## config.mk

```make
export PLATFORM = asap7
export DESIGN_NAME = key_operation
export DESIGN_NICKNAME = d
export VERILOG_FILES = /design/src/rtl/key_operation.sv
export SDC_FILE = /design/constraint.sdc
export NUM_CORES = 1
export LEC_CHECK = 0
export ABC_CLOCK_PERIOD_IN_PS = 950
export BUFFER_PORTS_ARGS = -buffer_cell BUFx2_ASAP7_75t_R
export CAP_MARGIN = 40
export CORE_MARGIN = 2.5
export CORE_UTILIZATION = 29
export CORNER = TC
export CTS_CLUSTER_SIZE = 40
export DETAILED_ROUTE_END_ITERATION = 8
export PLACE_DENSITY = 0.44
export SYNTH_ARGS = -nofsm -noshare
export SYNTH_HDL_FRONTEND = slang
export SYNTH_SLANG_ARGS = --single-unit
```

## constraint.sdc

```tcl
# times in ps, capacitances in fF
create_clock -name clk -period 950 [get_ports clk]
set_input_delay 47.5 -clock clk [delete_from_list [all_inputs] [get_ports clk]]
set_output_delay 47.5 -clock clk [all_outputs]
set_load 5 [all_outputs]
```

## src/rtl/key_operation.sv

```systemverilog
// Five-button front end: synchronize, debounce, press-edge detect, prioritize, auto-repeat directions.
// operation is one registered pulse D+3 edges after a clean press; busy masks output while trackers keep running.
module key_operation #(
  parameter int DEBOUNCE_CYCLES = 1_000_000,
  parameter int REPEAT_DELAY    = 50_000_000,
  parameter int REPEAT_PERIOD   = 15_000_000
) (
  input  logic       clk,
  input  logic       rst,
  input  logic [4:0] btn,
  input  logic       busy,
  output logic [4:0] operation,
  output logic [4:0] key_level
);

  localparam int RPT_MAX = (REPEAT_DELAY > REPEAT_PERIOD) ? REPEAT_DELAY : REPEAT_PERIOD;
  localparam int DW = (DEBOUNCE_CYCLES > 1) ? $clog2(DEBOUNCE_CYCLES + 1) : 1;
  localparam int RW = (RPT_MAX > 1) ? $clog2(RPT_MAX + 1) : 1;
  localparam logic [DW-1:0] DB_LAST    = DW'(DEBOUNCE_CYCLES - 1);
  localparam logic [RW-1:0] DELAY_LAST = RW'(REPEAT_DELAY - 1);
  localparam logic [RW-1:0] PER_LAST   = RW'(REPEAT_PERIOD - 1);
  localparam logic [RW-1:0] RPT_SAT    = RW'(RPT_MAX);

  typedef enum logic [1:0] {IDLE, HOLD, REPEAT} state_t;

  logic [4:0]    sync1, sync2;
  logic [DW-1:0] db_cnt [5];
  logic [4:0]    level_q, press_q;

  state_t        state, state_n;
  logic [4:0]    track, track_n;
  logic [RW-1:0] rpt_cnt, rpt_cnt_n;
  logic [4:0]    cmd;
  logic          tracked_high;

  // Synchronizer, per-bit debounce and press-edge register
  always_ff @(posedge clk) begin
    if (rst) begin
      sync1     <= '0;
      sync2     <= '0;
      key_level <= '0;
      level_q   <= '0;
      press_q   <= '0;
      for (int i = 0; i < 5; i++) db_cnt[i] <= '0;
    end else begin
      sync1   <= btn;
      sync2   <= sync1;
      level_q <= key_level;
      press_q <= key_level & ~level_q;
      for (int i = 0; i < 5; i++) begin
        if (sync2[i] == key_level[i]) begin
          db_cnt[i] <= '0;
        end else if (db_cnt[i] >= DB_LAST) begin
          key_level[i] <= sync2[i];
          db_cnt[i]    <= '0;
        end else begin
          db_cnt[i] <= db_cnt[i] + 1'b1;
        end
      end
    end
  end

  assign tracked_high = |(track & key_level);

  // Tracker advances on internal commands even when busy hides them
  always_comb begin
    state_n   = state;
    track_n   = track;
    cmd       = '0;
    rpt_cnt_n = (rpt_cnt >= RPT_SAT) ? rpt_cnt : rpt_cnt + 1'b1;
    case (state)
      HOLD, REPEAT: begin
        if (!tracked_high) begin
          state_n   = IDLE;
          track_n   = '0;
          rpt_cnt_n = '0;
        end else if (rpt_cnt == ((state == HOLD) ? DELAY_LAST : PER_LAST)) begin
          cmd       = track;
          state_n   = REPEAT;
          rpt_cnt_n = '0;
        end
      end
      default: rpt_cnt_n = '0;
    endcase
    // Lowest set bit is the highest-priority press; it overrides any repeat due now
    if (|press_q) begin
      cmd       = press_q & (~press_q + 5'd1);
      rpt_cnt_n = '0;
      if (cmd[0]) begin
        state_n = IDLE;
        track_n = '0;
      end else begin
        state_n = HOLD;
        track_n = cmd;
      end
    end
  end

  always_ff @(posedge clk) begin
    if (rst) begin
      state     <= IDLE;
      track     <= '0;
      rpt_cnt   <= '0;
      operation <= '0;
    end else begin
      state     <= state_n;
      track     <= track_n;
      rpt_cnt   <= rpt_cnt_n;
      operation <= busy ? 5'b0 : cmd;
    end
  end

endmodule

```

==> flow_metrics.env, run 1 <==
export IMPL_status="finished, final reports clean"
export IMPL_fin_crit_sh_pct=40.38
export IMPL_netlist_area_um2=100.6
export IMPL_slowest_stage="OR5x1"
export IMPL_final_common_cell="DFFHQNx1"
export IMPL_port_buffers=17
export IMPL_pre_cts_ws_ps=564.4
export IMPL_layout_setup_ws_ps=566.4
export IMPL_htree_levels=4
export IMPL_ff2ff_path_depth=6
export IMPL_rsz0062_at_grt="no"
export IMPL_path_cells="OR5x1, OR5x1, OR5x1, OR4x1, XOR2x2, AND2x4"
export IMPL_path_class="reg2reg"
export IMPL_syn_nets=720
export IMPL_cts_buffers_inserted=17
export IMPL_async_reset_ff_share_pct=0
export IMPL_start_kind="flip-flop"
export IMPL_drtIter0Drc=159
export IMPL_switching_share_pct=20.79
export IMPL_ys_warn_count=1
export IMPL_crit_start="db_cnt[4][0]"
export IMPL_p_int_uw=337.9
export IMPL_final_cell_count_no_fill=881
export IMPL_grt_max_degree=27
export IMPL_top_usage_layer="M2"
export IMPL_clk_latency_ps=87
export IMPL_num_vias=5933
export IMPL_required_ps=1022
export IMPL_critical_path_endpoint="db_cnt[4][19]"
export IMPL_postCtsSetupRepairBufs=0
export IMPL_synthToLayoutAreaGrowth_pct=10.75
export IMPL_tritoncts="done"
export IMPL_m4_usage_pct=1.258
export IMPL_power_share_clock_pct=51.2
export IMPL_grtUsagem2_pct=7.835
export IMPL_via_per_inst=6.734
export IMPL_die_x_um=23.63
export IMPL_seqCellArea_um2=47.24
export IMPL_period_needed_ps=383.6
export IMPL_synth_xor_area_share_pct=5.739
export IMPL_path_common_cell="OR5x1"
export IMPL_grt_remaining_overflow=0
export IMPL_nets=741
export IMPL_p_total_uw=426.7
export IMPL_grt_pass1_wl_um=2641
export IMPL_slew_viol_final=0
export IMPL_crit_arrival_ps=455
export IMPL_multi_input_area_um2=49.98
export IMPL_setup_viol=0
export IMPL_seqPwrFrac_pct=47.6
export IMPL_maxCapViolations=0
export IMPL_p_comb_share_pct=1.1
export IMPL_synthAdderAreaFrac_pct=0
export IMPL_avgSynthCellArea_um2=0.1413
export IMPL_synth_distinct_cells=30
export IMPL_cts_resized=0
export IMPL_ctsHoldBuffers=12
export IMPL_synthFlopType="DFFHQNx1"
export IMPL_fin_worst_skew_ps=6.605
export IMPL_yosys_area_share_simple_pct=33.91
export IMPL_timing_rr_end="db_cnt[4][19]"
export IMPL_synthCells=712
export IMPL_hold_viol=0
export IMPL_grt_usage_pct=3.519
export IMPL_fmaxAchievable_mhz=2607
export IMPL_dpl_hpwl_um=1105
export IMPL_grt_use_m3_pct=6.939
export IMPL_fill_cells=1466
export IMPL_gp_congestion=0.5285
export IMPL_clock_sinks=162
export IMPL_final_setup_tns_ps=0
export IMPL_die_y_um=23.63
export IMPL_wirelength_um=1568
export IMPL_synth_comb_area_leader="simple AND/OR/NAND/NOR gates"
export IMPL_max_stage_delay_ps=69
export IMPL_reg2reg_slack_ps=566
export IMPL_wl_per_cell_um=1.780
export IMPL_vdd_drop_max_mv=1.423
export IMPL_cts_path_max_buffers=2
export IMPL_switchingPower_uw=88.73
export IMPL_dr_pass1_iters=4
export IMPL_rows=68
export IMPL_critPathTopFamily="simple AND/OR/NAND/NOR gates"
export IMPL_place_inst=838
export IMPL_seq_area_frac_synth_pct=46.96
export IMPL_first_global_vias=5789
export IMPL_drt_drc_violations_left=0
export IMPL_diodes=0
export IMPL_relSlewSlack_pct=38.19
export IMPL_postRouteAntennaNets=0
export IMPL_leakage_uw=0.1033
export IMPL_fp_coreArea_um2=341.1
export IMPL_fp_dieArea_um2=558.1
export IMPL_worst_pin_slew_ps=197.8
export IMPL_cts_root_buf="BUFx4"
export IMPL_pin_count=18
export IMPL_cts_clk_slew_worst_paths_ps=17
export IMPL_power_density_nw_per_um2=3830
export IMPL_path_max_fanout=6
export IMPL_initial_core_util_pct=29.50
export IMPL_hp_class="in2reg"
export IMPL_final_cell_mix="DFFHQNx1 (162), AND3x1 (86), NAND2x1 (63), AND2x2 (53), OR3x1 (39)"
export IMPL_r2r_start="db_cnt[4][0]"
export IMPL_worst_path_buf_inv=0
export IMPL_drive_above_1_share_pct=28.32
export IMPL_cp_depth=6
export IMPL_critPathCaptureType="flip-flop"
export IMPL_synth_compound_area_share_pct=10.03
export IMPL_synth_seq_cells=162
[cells by family after synthesis]
family	count (synthesis)
simple gates	368
flops	162
compound gates	87
buf+inv	59
xor+xnor	36
[metrics by stage]
| stage | hold WS (ps) | util [%] | area, um2 |
|---|---|---|---|
| floorplan | 48.86 | - | 100.6 |
| global placement | 49.15 | 30.44 | 103.8 |
| detailed placement | 49.69 | 30.44 | 103.8 |
| CTS | 7.326 | 32.67 | 111.4 |
| global route | 8.822 | 32.67 | 111.4 |
| finish | 12.00 | 32.67 | 111.4 |
[sequential cells by signal, indices dropped and copies added (netlist names)]
signal	count
sync1	5
sync2	5
press_q	5
operation	5
db_cnt	100
key_level	5
track	4
rpt_cnt	26
state	2
level_q	5
[cells in the mapped netlist, types with 8 or more instances]
library cell	count	share of area [%]
OA21x2	8	0.81
AND2x2	53	4.6
INVx1	32	1.4
AND3x1	86	7.5
NAND2x1	63	5.5
NOR3x1	8	1.3
OR2x2	32	2.8
BUFx2	26	1.9
XOR2x2	33	5.3
OAI21x1	33	3.8
AO21x1	14	1.2
OR5x1	16	1.9
NOR2x1	24	2.1
OR4x1	33	3.3
OR3x1	39	3.4
DFFHQNx1	162	47
OA211x2	18	2.1
[power by group through the flow]
stage,registers [uW],clock network [uW],logic [uW]
floorplan,210,0,3.55
detailed placement,210,0,4.15
finish,203,219,4.89
global route,203,228,5.26
global placement,210,0,4.12
CTS,203,222,5.02
[layer usage]
metal  part of all wire, %  wire (um)
M3                      49        774
M6                       0          0
M7                       0          0
M2                      45        707
M4                     3.7         58
M5                     1.7         26
[worst min-delay path, stage by stage]
cell and delay, ps:
BUFx2 14, BUFx2 18, NOR2x1 13, OA21x2 19
[how the worst min path moves through the flow]
stage / endpoint / depth (start not counted) / start
2_1_floorplan: sync2[0] / 1 / sync1[0]
6_report: operation[3] / 4 / busy
4_1_cts: sync1[3] / 4 / btn[3]
3_3_place_gp: sync2[1] / 1 / sync1[1]
5_1_grt: sync1[3] / 4 / btn[3]
3_5_place_dp: sync2[4] / 1 / sync1[4]
[cell type report]
cell class                 count  area share [%]
inverter                      32           1.256
multi-input combinational    491           44.86
clock buffer                  23           5.090
tap                          136           3.559
sequential                   162           42.40
timing repair buffer          29           1.897
clock inverter                 8          0.9422
No activity file was read; power rests on OpenSTA's default activity.
==> run 2: changes to the inputs <==
--- a/config.mk
+++ b/config.mk
@@ -5,7 +5,8 @@
 export SDC_FILE = /design/constraint.sdc
 export NUM_CORES = 1
 export LEC_CHECK = 0
-export ABC_CLOCK_PERIOD_IN_PS = 950
+export ABC_AREA = 1
+export ABC_CLOCK_PERIOD_IN_PS = 330
 export BUFFER_PORTS_ARGS = -buffer_cell BUFx2_ASAP7_75t_R
 export CAP_MARGIN = 40
 export CORE_MARGIN = 2.5
@@ -13,7 +14,7 @@
 export CORNER = TC
 export CTS_CLUSTER_SIZE = 40
 export DETAILED_ROUTE_END_ITERATION = 8
-export PLACE_DENSITY = 0.44
+export PLACE_DENSITY = 0.45
 export SYNTH_ARGS = -nofsm -noshare
 export SYNTH_HDL_FRONTEND = slang
 export SYNTH_SLANG_ARGS = --single-unit
==> constraint.sdc (replaced) <==
# times in ps, capacitances in fF
create_clock -name clk -period 330 [get_ports clk]
set_input_delay 16.5 -clock clk [delete_from_list [all_inputs] [get_ports clk]]
set_output_delay 16.5 -clock clk [all_outputs]
set_load 5 [all_outputs]
==> flow_metrics.env, run 2 <==
export IMPL_final_common_cell="DFFHQNx1"
export IMPL_fp_dieArea_um2=644.8
export IMPL_final_setup_tns_ps=0
export IMPL_fin_crit_sh_pct=94.77
export IMPL_max_stage_delay_ps=81
export IMPL_cts_buffers_inserted=17
export IMPL_synthCells=964
export IMPL_hold_viol=0
export IMPL_async_reset_ff_share_pct=0
export IMPL_first_global_vias=6888
export IMPL_fin_worst_skew_ps=7.570
export IMPL_slew_viol_final=0
export IMPL_yosysMostFrequentCell="DFFHQNx1"
export IMPL_tritoncts="done"
export IMPL_yosysTopAreaCellShare_pct=39.17
export IMPL_cts_resized=0
export IMPL_clock_sinks=162
export IMPL_grt_remaining_overflow=0
export IMPL_path_max_fanout=6
export IMPL_synth_largest_area_cell="DFFHQNx1"
export IMPL_top_regs="db_cnt (100), rpt_cnt (26)"
export IMPL_power_density_nw_per_um2=8618
export IMPL_port_buffers=17
export IMPL_path_cells="NOR2x2, AND2x4, NAND2x1, AOI21x1, INVx4, AND3x1, NAND2x1, INVx1, AOI21x1, NOR2x1"
export IMPL_htree_levels=4
export IMPL_initial_core_util_pct=29.73
export IMPL_dr_pass1_iters=3
export IMPL_drive_above_1_share_pct=22.52
export IMPL_final_util_pct=33.17
export IMPL_avgSynthCellArea_um2=0.1251
export IMPL_critPathTopFamily="simple AND/OR/NAND/NOR gates"
export IMPL_largest_reg_flops=100
export IMPL_vdd_drop_max_mv=3.065
export IMPL_synth_area_top_cells="DFFHQNx1 (39%), NAND2x1 (8.6%), NOR2x1 (8.0%), AND3x1 (5.9%), INVx1 (5.1%)"
export IMPL_fp_coreArea_um2=405.7
export IMPL_start_kind="flip-flop"
export IMPL_nets=1043
export IMPL_ys_warn_count=1
export IMPL_worst_pin_slew_ps=128.8
export IMPL_fill_cells=1916
export IMPL_cts_root_buf="BUFx4"
export IMPL_leakage_uw=0.1202
export IMPL_via_per_inst=6.043
export IMPL_pin_count=18
export IMPL_seq_area_frac_synth_pct=39.17
export IMPL_grt_pass1_wl_um=3207
export IMPL_synthToLayoutAreaGrowth_pct=11.56
export IMPL_crit_arrival_ps=387
export IMPL_relSlewSlack_pct=59.74
export IMPL_maxCapViolations=0
export IMPL_critPathCaptureType="flip-flop"
export IMPL_grt_usage_pct=3.832
export IMPL_clk_latency_ps=91
export IMPL_gp_congestion=0.5251
export IMPL_netlist_area_um2=120.6
export IMPL_final_cell_mix="DFFHQNx1 (162), INVx1 (141), NAND2x1 (119), NOR2x1 (110), AND3x1 (81)"
export IMPL_die_y_um=25.39
export IMPL_rows=74
export IMPL_dpl_hpwl_um=1424
export IMPL_drtIter0Drc=194
export IMPL_cts_path_max_buffers=2
export IMPL_path_class="reg2reg"
export IMPL_postRouteAntennaNets=0
export IMPL_synthFlopType="DFFHQNx1"
export IMPL_setup_viol=0
export IMPL_slowest_stage="DFFHQNx1"
export IMPL_grt_max_degree=20
export IMPL_wirelength_um=1921
export IMPL_synth_distinct_cells=35
export IMPL_required_ps=405
export IMPL_worst_path_buf_inv=2
export IMPL_syn_nets=972
export IMPL_num_vias=7227
export IMPL_cts_clk_slew_worst_paths_ps=17
export IMPL_synth_seq_cells=162
export IMPL_fmaxAchievable_mhz=3197
export IMPL_die_x_um=25.39
export IMPL_period_needed_ps=312.8
export IMPL_drt_drc_violations_left=0
export IMPL_wl_per_cell_um=1.606
export IMPL_status="finished, final reports clean"
export IMPL_rsz0062_at_grt="no"
export IMPL_synth_common_cells="DFFHQNx1 (162), INVx1 (141), NAND2x1 (119)"
export IMPL_diodes=0
export IMPL_hp_class="in2reg"
export IMPL_regMostFlops="db_cnt"
==> run 2: worst register-to-register path: stages (launching register included) <==
cell	delay, ps
DFFHQNx1	81
NOR2x2	27
AND2x4	26
NAND2x1	16
AOI21x1	27
INVx4	22
AND3x1	34
NAND2x1	25
INVx1	17
AOI21x1	12
NOR2x1	11
==> run 2: cells by family after synthesis <==
family	synth area share, %
AOI/OAI and AO/OA	11.80
xor gates and xnor gates	2.793
buffers and inverters	7.072
DFF	39.17
and+or+nand+nor	39.17
==> run 2: metal layers <==
metal	routed length, um	up-vias	track usage [%]
M7	0	-	0
M5	42	0	1.337
M1	-	3217	-
M6	0	0	0
M2	906	3853	8.863
M3	886	126	6.942
M4	85	31	1.665
==> run 2: where the power goes <==
group          internal, uW  leakage, uW  switching (uW)  total, uW
Sequential              584       0.0355            1.55        586
Clock                   314      0.00804             237        552
Combinational          10.5       0.0767            11.6       22.2
==> run 2: final timing paths <==
check / cells past startpoint / to / slack (ps) / start
min: 6 / operation[3] / 11 / busy
max: 10 / rpt_cnt[10] / 17 / rpt_cnt[18]
min reg2reg: 1 / sync2[2] / 45 / sync1[2]
max reg2reg: 10 / rpt_cnt[10] / 17 / rpt_cnt[18]
==> run 2: final cells by class <==
| class | count | area [um2] | share of cell area [%] |
|---|---|---|---|
| clock inverter | 8 | 0.9331 | 0.6935 |
| tap | 148 | 4.316 | 3.208 |
| timing repair buffer | 74 | 5.963 | 4.432 |
| multi-input combinational | 635 | 64.84 | 48.19 |
| inverter | 145 | 6.430 | 4.779 |
| clock buffer | 24 | 4.826 | 3.587 |
| sequential | 162 | 47.24 | 35.11 |
==> run 2: per-stage QoR <==
step | std cells | instance area [um2] | power, uW | setup WS [ps] | hold slack [ps]
2_1_floorplan | 964 | 120.6 | 618.9 | 31.93 | 23.55
3_3_place_gp | 1136 | 126.6 | 622.5 | 15.86 | 40.44
3_5_place_dp | 1136 | 126.6 | 622.4 | 14.17 | 41.01
4_1_cts | 1194 | 134.3 | 1173 | 13.27 | 4.784
5_1_grt | 1196 | 134.5 | 1193 | 4.373 | 2.851
6_report | 1196 | 134.5 | 1159 | 17.25 | 11.42
==> run 2: what timing repair did <==
item	in CTS	in global routing
endpoints found under the hold margin	32	0
setup endpoints to repair	0	1
setup buffers	0	2
hold buffers	26	0
==> run 3: changes to the inputs <==
--- a/config.mk
+++ b/config.mk
@@ -7,7 +7,7 @@
 export LEC_CHECK = 0
 export ABC_AREA = 1
 export ABC_CLOCK_PERIOD_IN_PS = 330
-export BUFFER_PORTS_ARGS = -buffer_cell BUFx2_ASAP7_75t_R
+export BUFFER_PORTS_ARGS = -buffer_cell BUFx4_ASAP7_75t_R
 export CAP_MARGIN = 40
 export CORE_MARGIN = 2.5
 export CORE_UTILIZATION = 29
==> flow_metrics.env, run 3 (synthesized netlist as in run 2, its figures left out) <==
export IMPL_crit_start="rpt_cnt[0]"
export IMPL_grt_pass1_wl_um=3144
export IMPL_gp_congestion=0.5421
export IMPL_die_y_um=25.39
export IMPL_grt_max_degree=20
export IMPL_clock_sinks=162
export IMPL_cts_buffers_inserted=17
export IMPL_drtIter0Drc=84
export IMPL_max_stage_delay_ps=65
export IMPL_drt_drc_violations_left=0
export IMPL_route_m3_wl_um=891
export IMPL_cts_path_max_buffers=2
export IMPL_slew_viol_final=0
export IMPL_vdd_drop_max_mv=3.797
export IMPL_grt_remaining_overflow=0
export IMPL_final_setup_tns_ps=0
export IMPL_rsz0062_at_grt="no"
export IMPL_path_class="reg2reg"
export IMPL_relSlewSlack_pct=59.44
export IMPL_period_needed_ps=309.1
export IMPL_fmaxAchievable_mhz=3236
export IMPL_pin_count=18
export IMPL_diodes=0
export IMPL_dr_pass1_iters=3
export IMPL_wl_m4_um=73
export IMPL_clk_latency_ps=88
export IMPL_grt_usage_pct=3.661
export IMPL_drive_above_1_share_pct=22.17
export IMPL_m2Wirelength_um=902
export IMPL_path_cells="NOR2x2, NAND2x2, NOR2x2, NAND2x1, NOR2x1, INVx1, NOR3x2, NAND2x1, OAI21x1, AOI21x1"
export IMPL_hp_class="in2reg"
export IMPL_initial_core_util_pct=29.73
export IMPL_maxCapViolations=0
export IMPL_r2r_start="rpt_cnt[0]"
export IMPL_place_area_um2=127.0
export IMPL_first_global_vias=6840
export IMPL_dpl_hpwl_um=1414
export IMPL_die_x_um=25.39
export IMPL_wirelength_um=1890
export IMPL_slowest_stage="DFFHQNx1"
export IMPL_wl_per_cell_um=1.588
export IMPL_final_cell_mix="DFFHQNx1 (162), INVx1 (141), NAND2x1 (119), NOR2x1 (110), AND3x1 (81)"
export IMPL_setup_viol=0
export IMPL_crit_arrival_ps=380
export IMPL_fin_crit_sh_pct=93.66
export IMPL_cts_clk_slew_worst_paths_ps=18
export IMPL_port_buffers=17
export IMPL_largest_reg_flops=100
export IMPL_leakage_uw=0.1208
export IMPL_fin_worst_skew_ps=7.038
export IMPL_synthToLayoutAreaGrowth_pct=12.05
export IMPL_postRouteAntennaNets=0
export IMPL_critPathCaptureType="flip-flop"
export IMPL_hold_start="busy"
export IMPL_regMostFlops="db_cnt"
export IMPL_required_ps=401
export IMPL_tritoncts="done"
export IMPL_fp_coreArea_um2=405.7
export IMPL_hold_viol=0
export IMPL_status="finished, final reports clean"
export IMPL_worst_pin_slew_ps=129.8
export IMPL_num_vias=7219
export IMPL_htree_levels=4
export IMPL_fp_dieArea_um2=644.8
export IMPL_final_common_cell="DFFHQNx1"
export IMPL_cts_root_buf="BUFx4"
export IMPL_power_density_nw_per_um2=8474
export IMPL_nets=1037
export IMPL_rows=74
export IMPL_top_regs="db_cnt (100), rpt_cnt (26)"
export IMPL_path_max_fanout=6
export IMPL_design_area_um2=135.1
export IMPL_start_kind="flip-flop"
export IMPL_via_per_inst=6.066
run 3: final cells by class:
type | count | area (um2)
Timing Repair Buffer | 68 | 5.934
Clock buffer | 20 | 4.082
Clock inverter | 12 | 2.172
Multi-Input combinational cell | 635 | 64.97
Tap cell | 148 | 4.316
Inverter | 145 | 6.430
Sequential cell | 162 | 47.24
Fill cell | 1928 | 270.5
run 3: worst max-delay path: cells and delay by family, from the launching register on:
kind / cells / cell delay (ps)
AOI/OAI and AO/OA: 2 / 34
buffers and inverters: 1 / 23
DFF: 1 / 65
and+or+nand+nor: 7 / 167
run 3: stage by stage:
stage	setup slack (ps)	util, %	cells	power (uW)	hold WS (ps)
after detailed placement	12.15	31.30	1134	622.8	48.43
after global routing	1.408	33.31	1190	1177	1.253
after global placement	14.82	31.30	1134	622.7	48.20
final	20.93	33.31	1190	1145	4.624
after floorplan	31.93	-	964	618.9	23.55
after CTS	12.35	33.20	1186	1159	0.3598
run 3: repair_timing:
item | in CTS | in global routing
endpoints found under the hold margin | 32 | 2
resized for setup | 0 | 1
setup buffers | 0 | 2
endpoints found under the setup margin | 0 | 4
hold buffers | 20 | 2
run 3: path summary, 6_finish.rpt:
check | to | slack [ps] | cells after the start
worst max-delay path | rpt_cnt[18] | 21 | 10
worst min-delay path | operation[3] | 5 | 5
worst max register to register | rpt_cnt[18] | 21 | 10
worst min register to register | sync2[2] | 45 | 1
run 3: power breakdown:
group / internal [uW] / leakage [uW] / switching (uW)
Clock: 282 / 0.00782 / 258
Sequential: 583 / 0.0355 / 1.74
Combinational: 10.0 / 0.0775 / 11.0
run 3: layer usage:
metal	GRT usage, %	share of wire [%]
M7	0	0
M6	0	0
M5	0.7665	1.2
M4	1.277	3.9
M3	6.914	47
M2	8.860	48
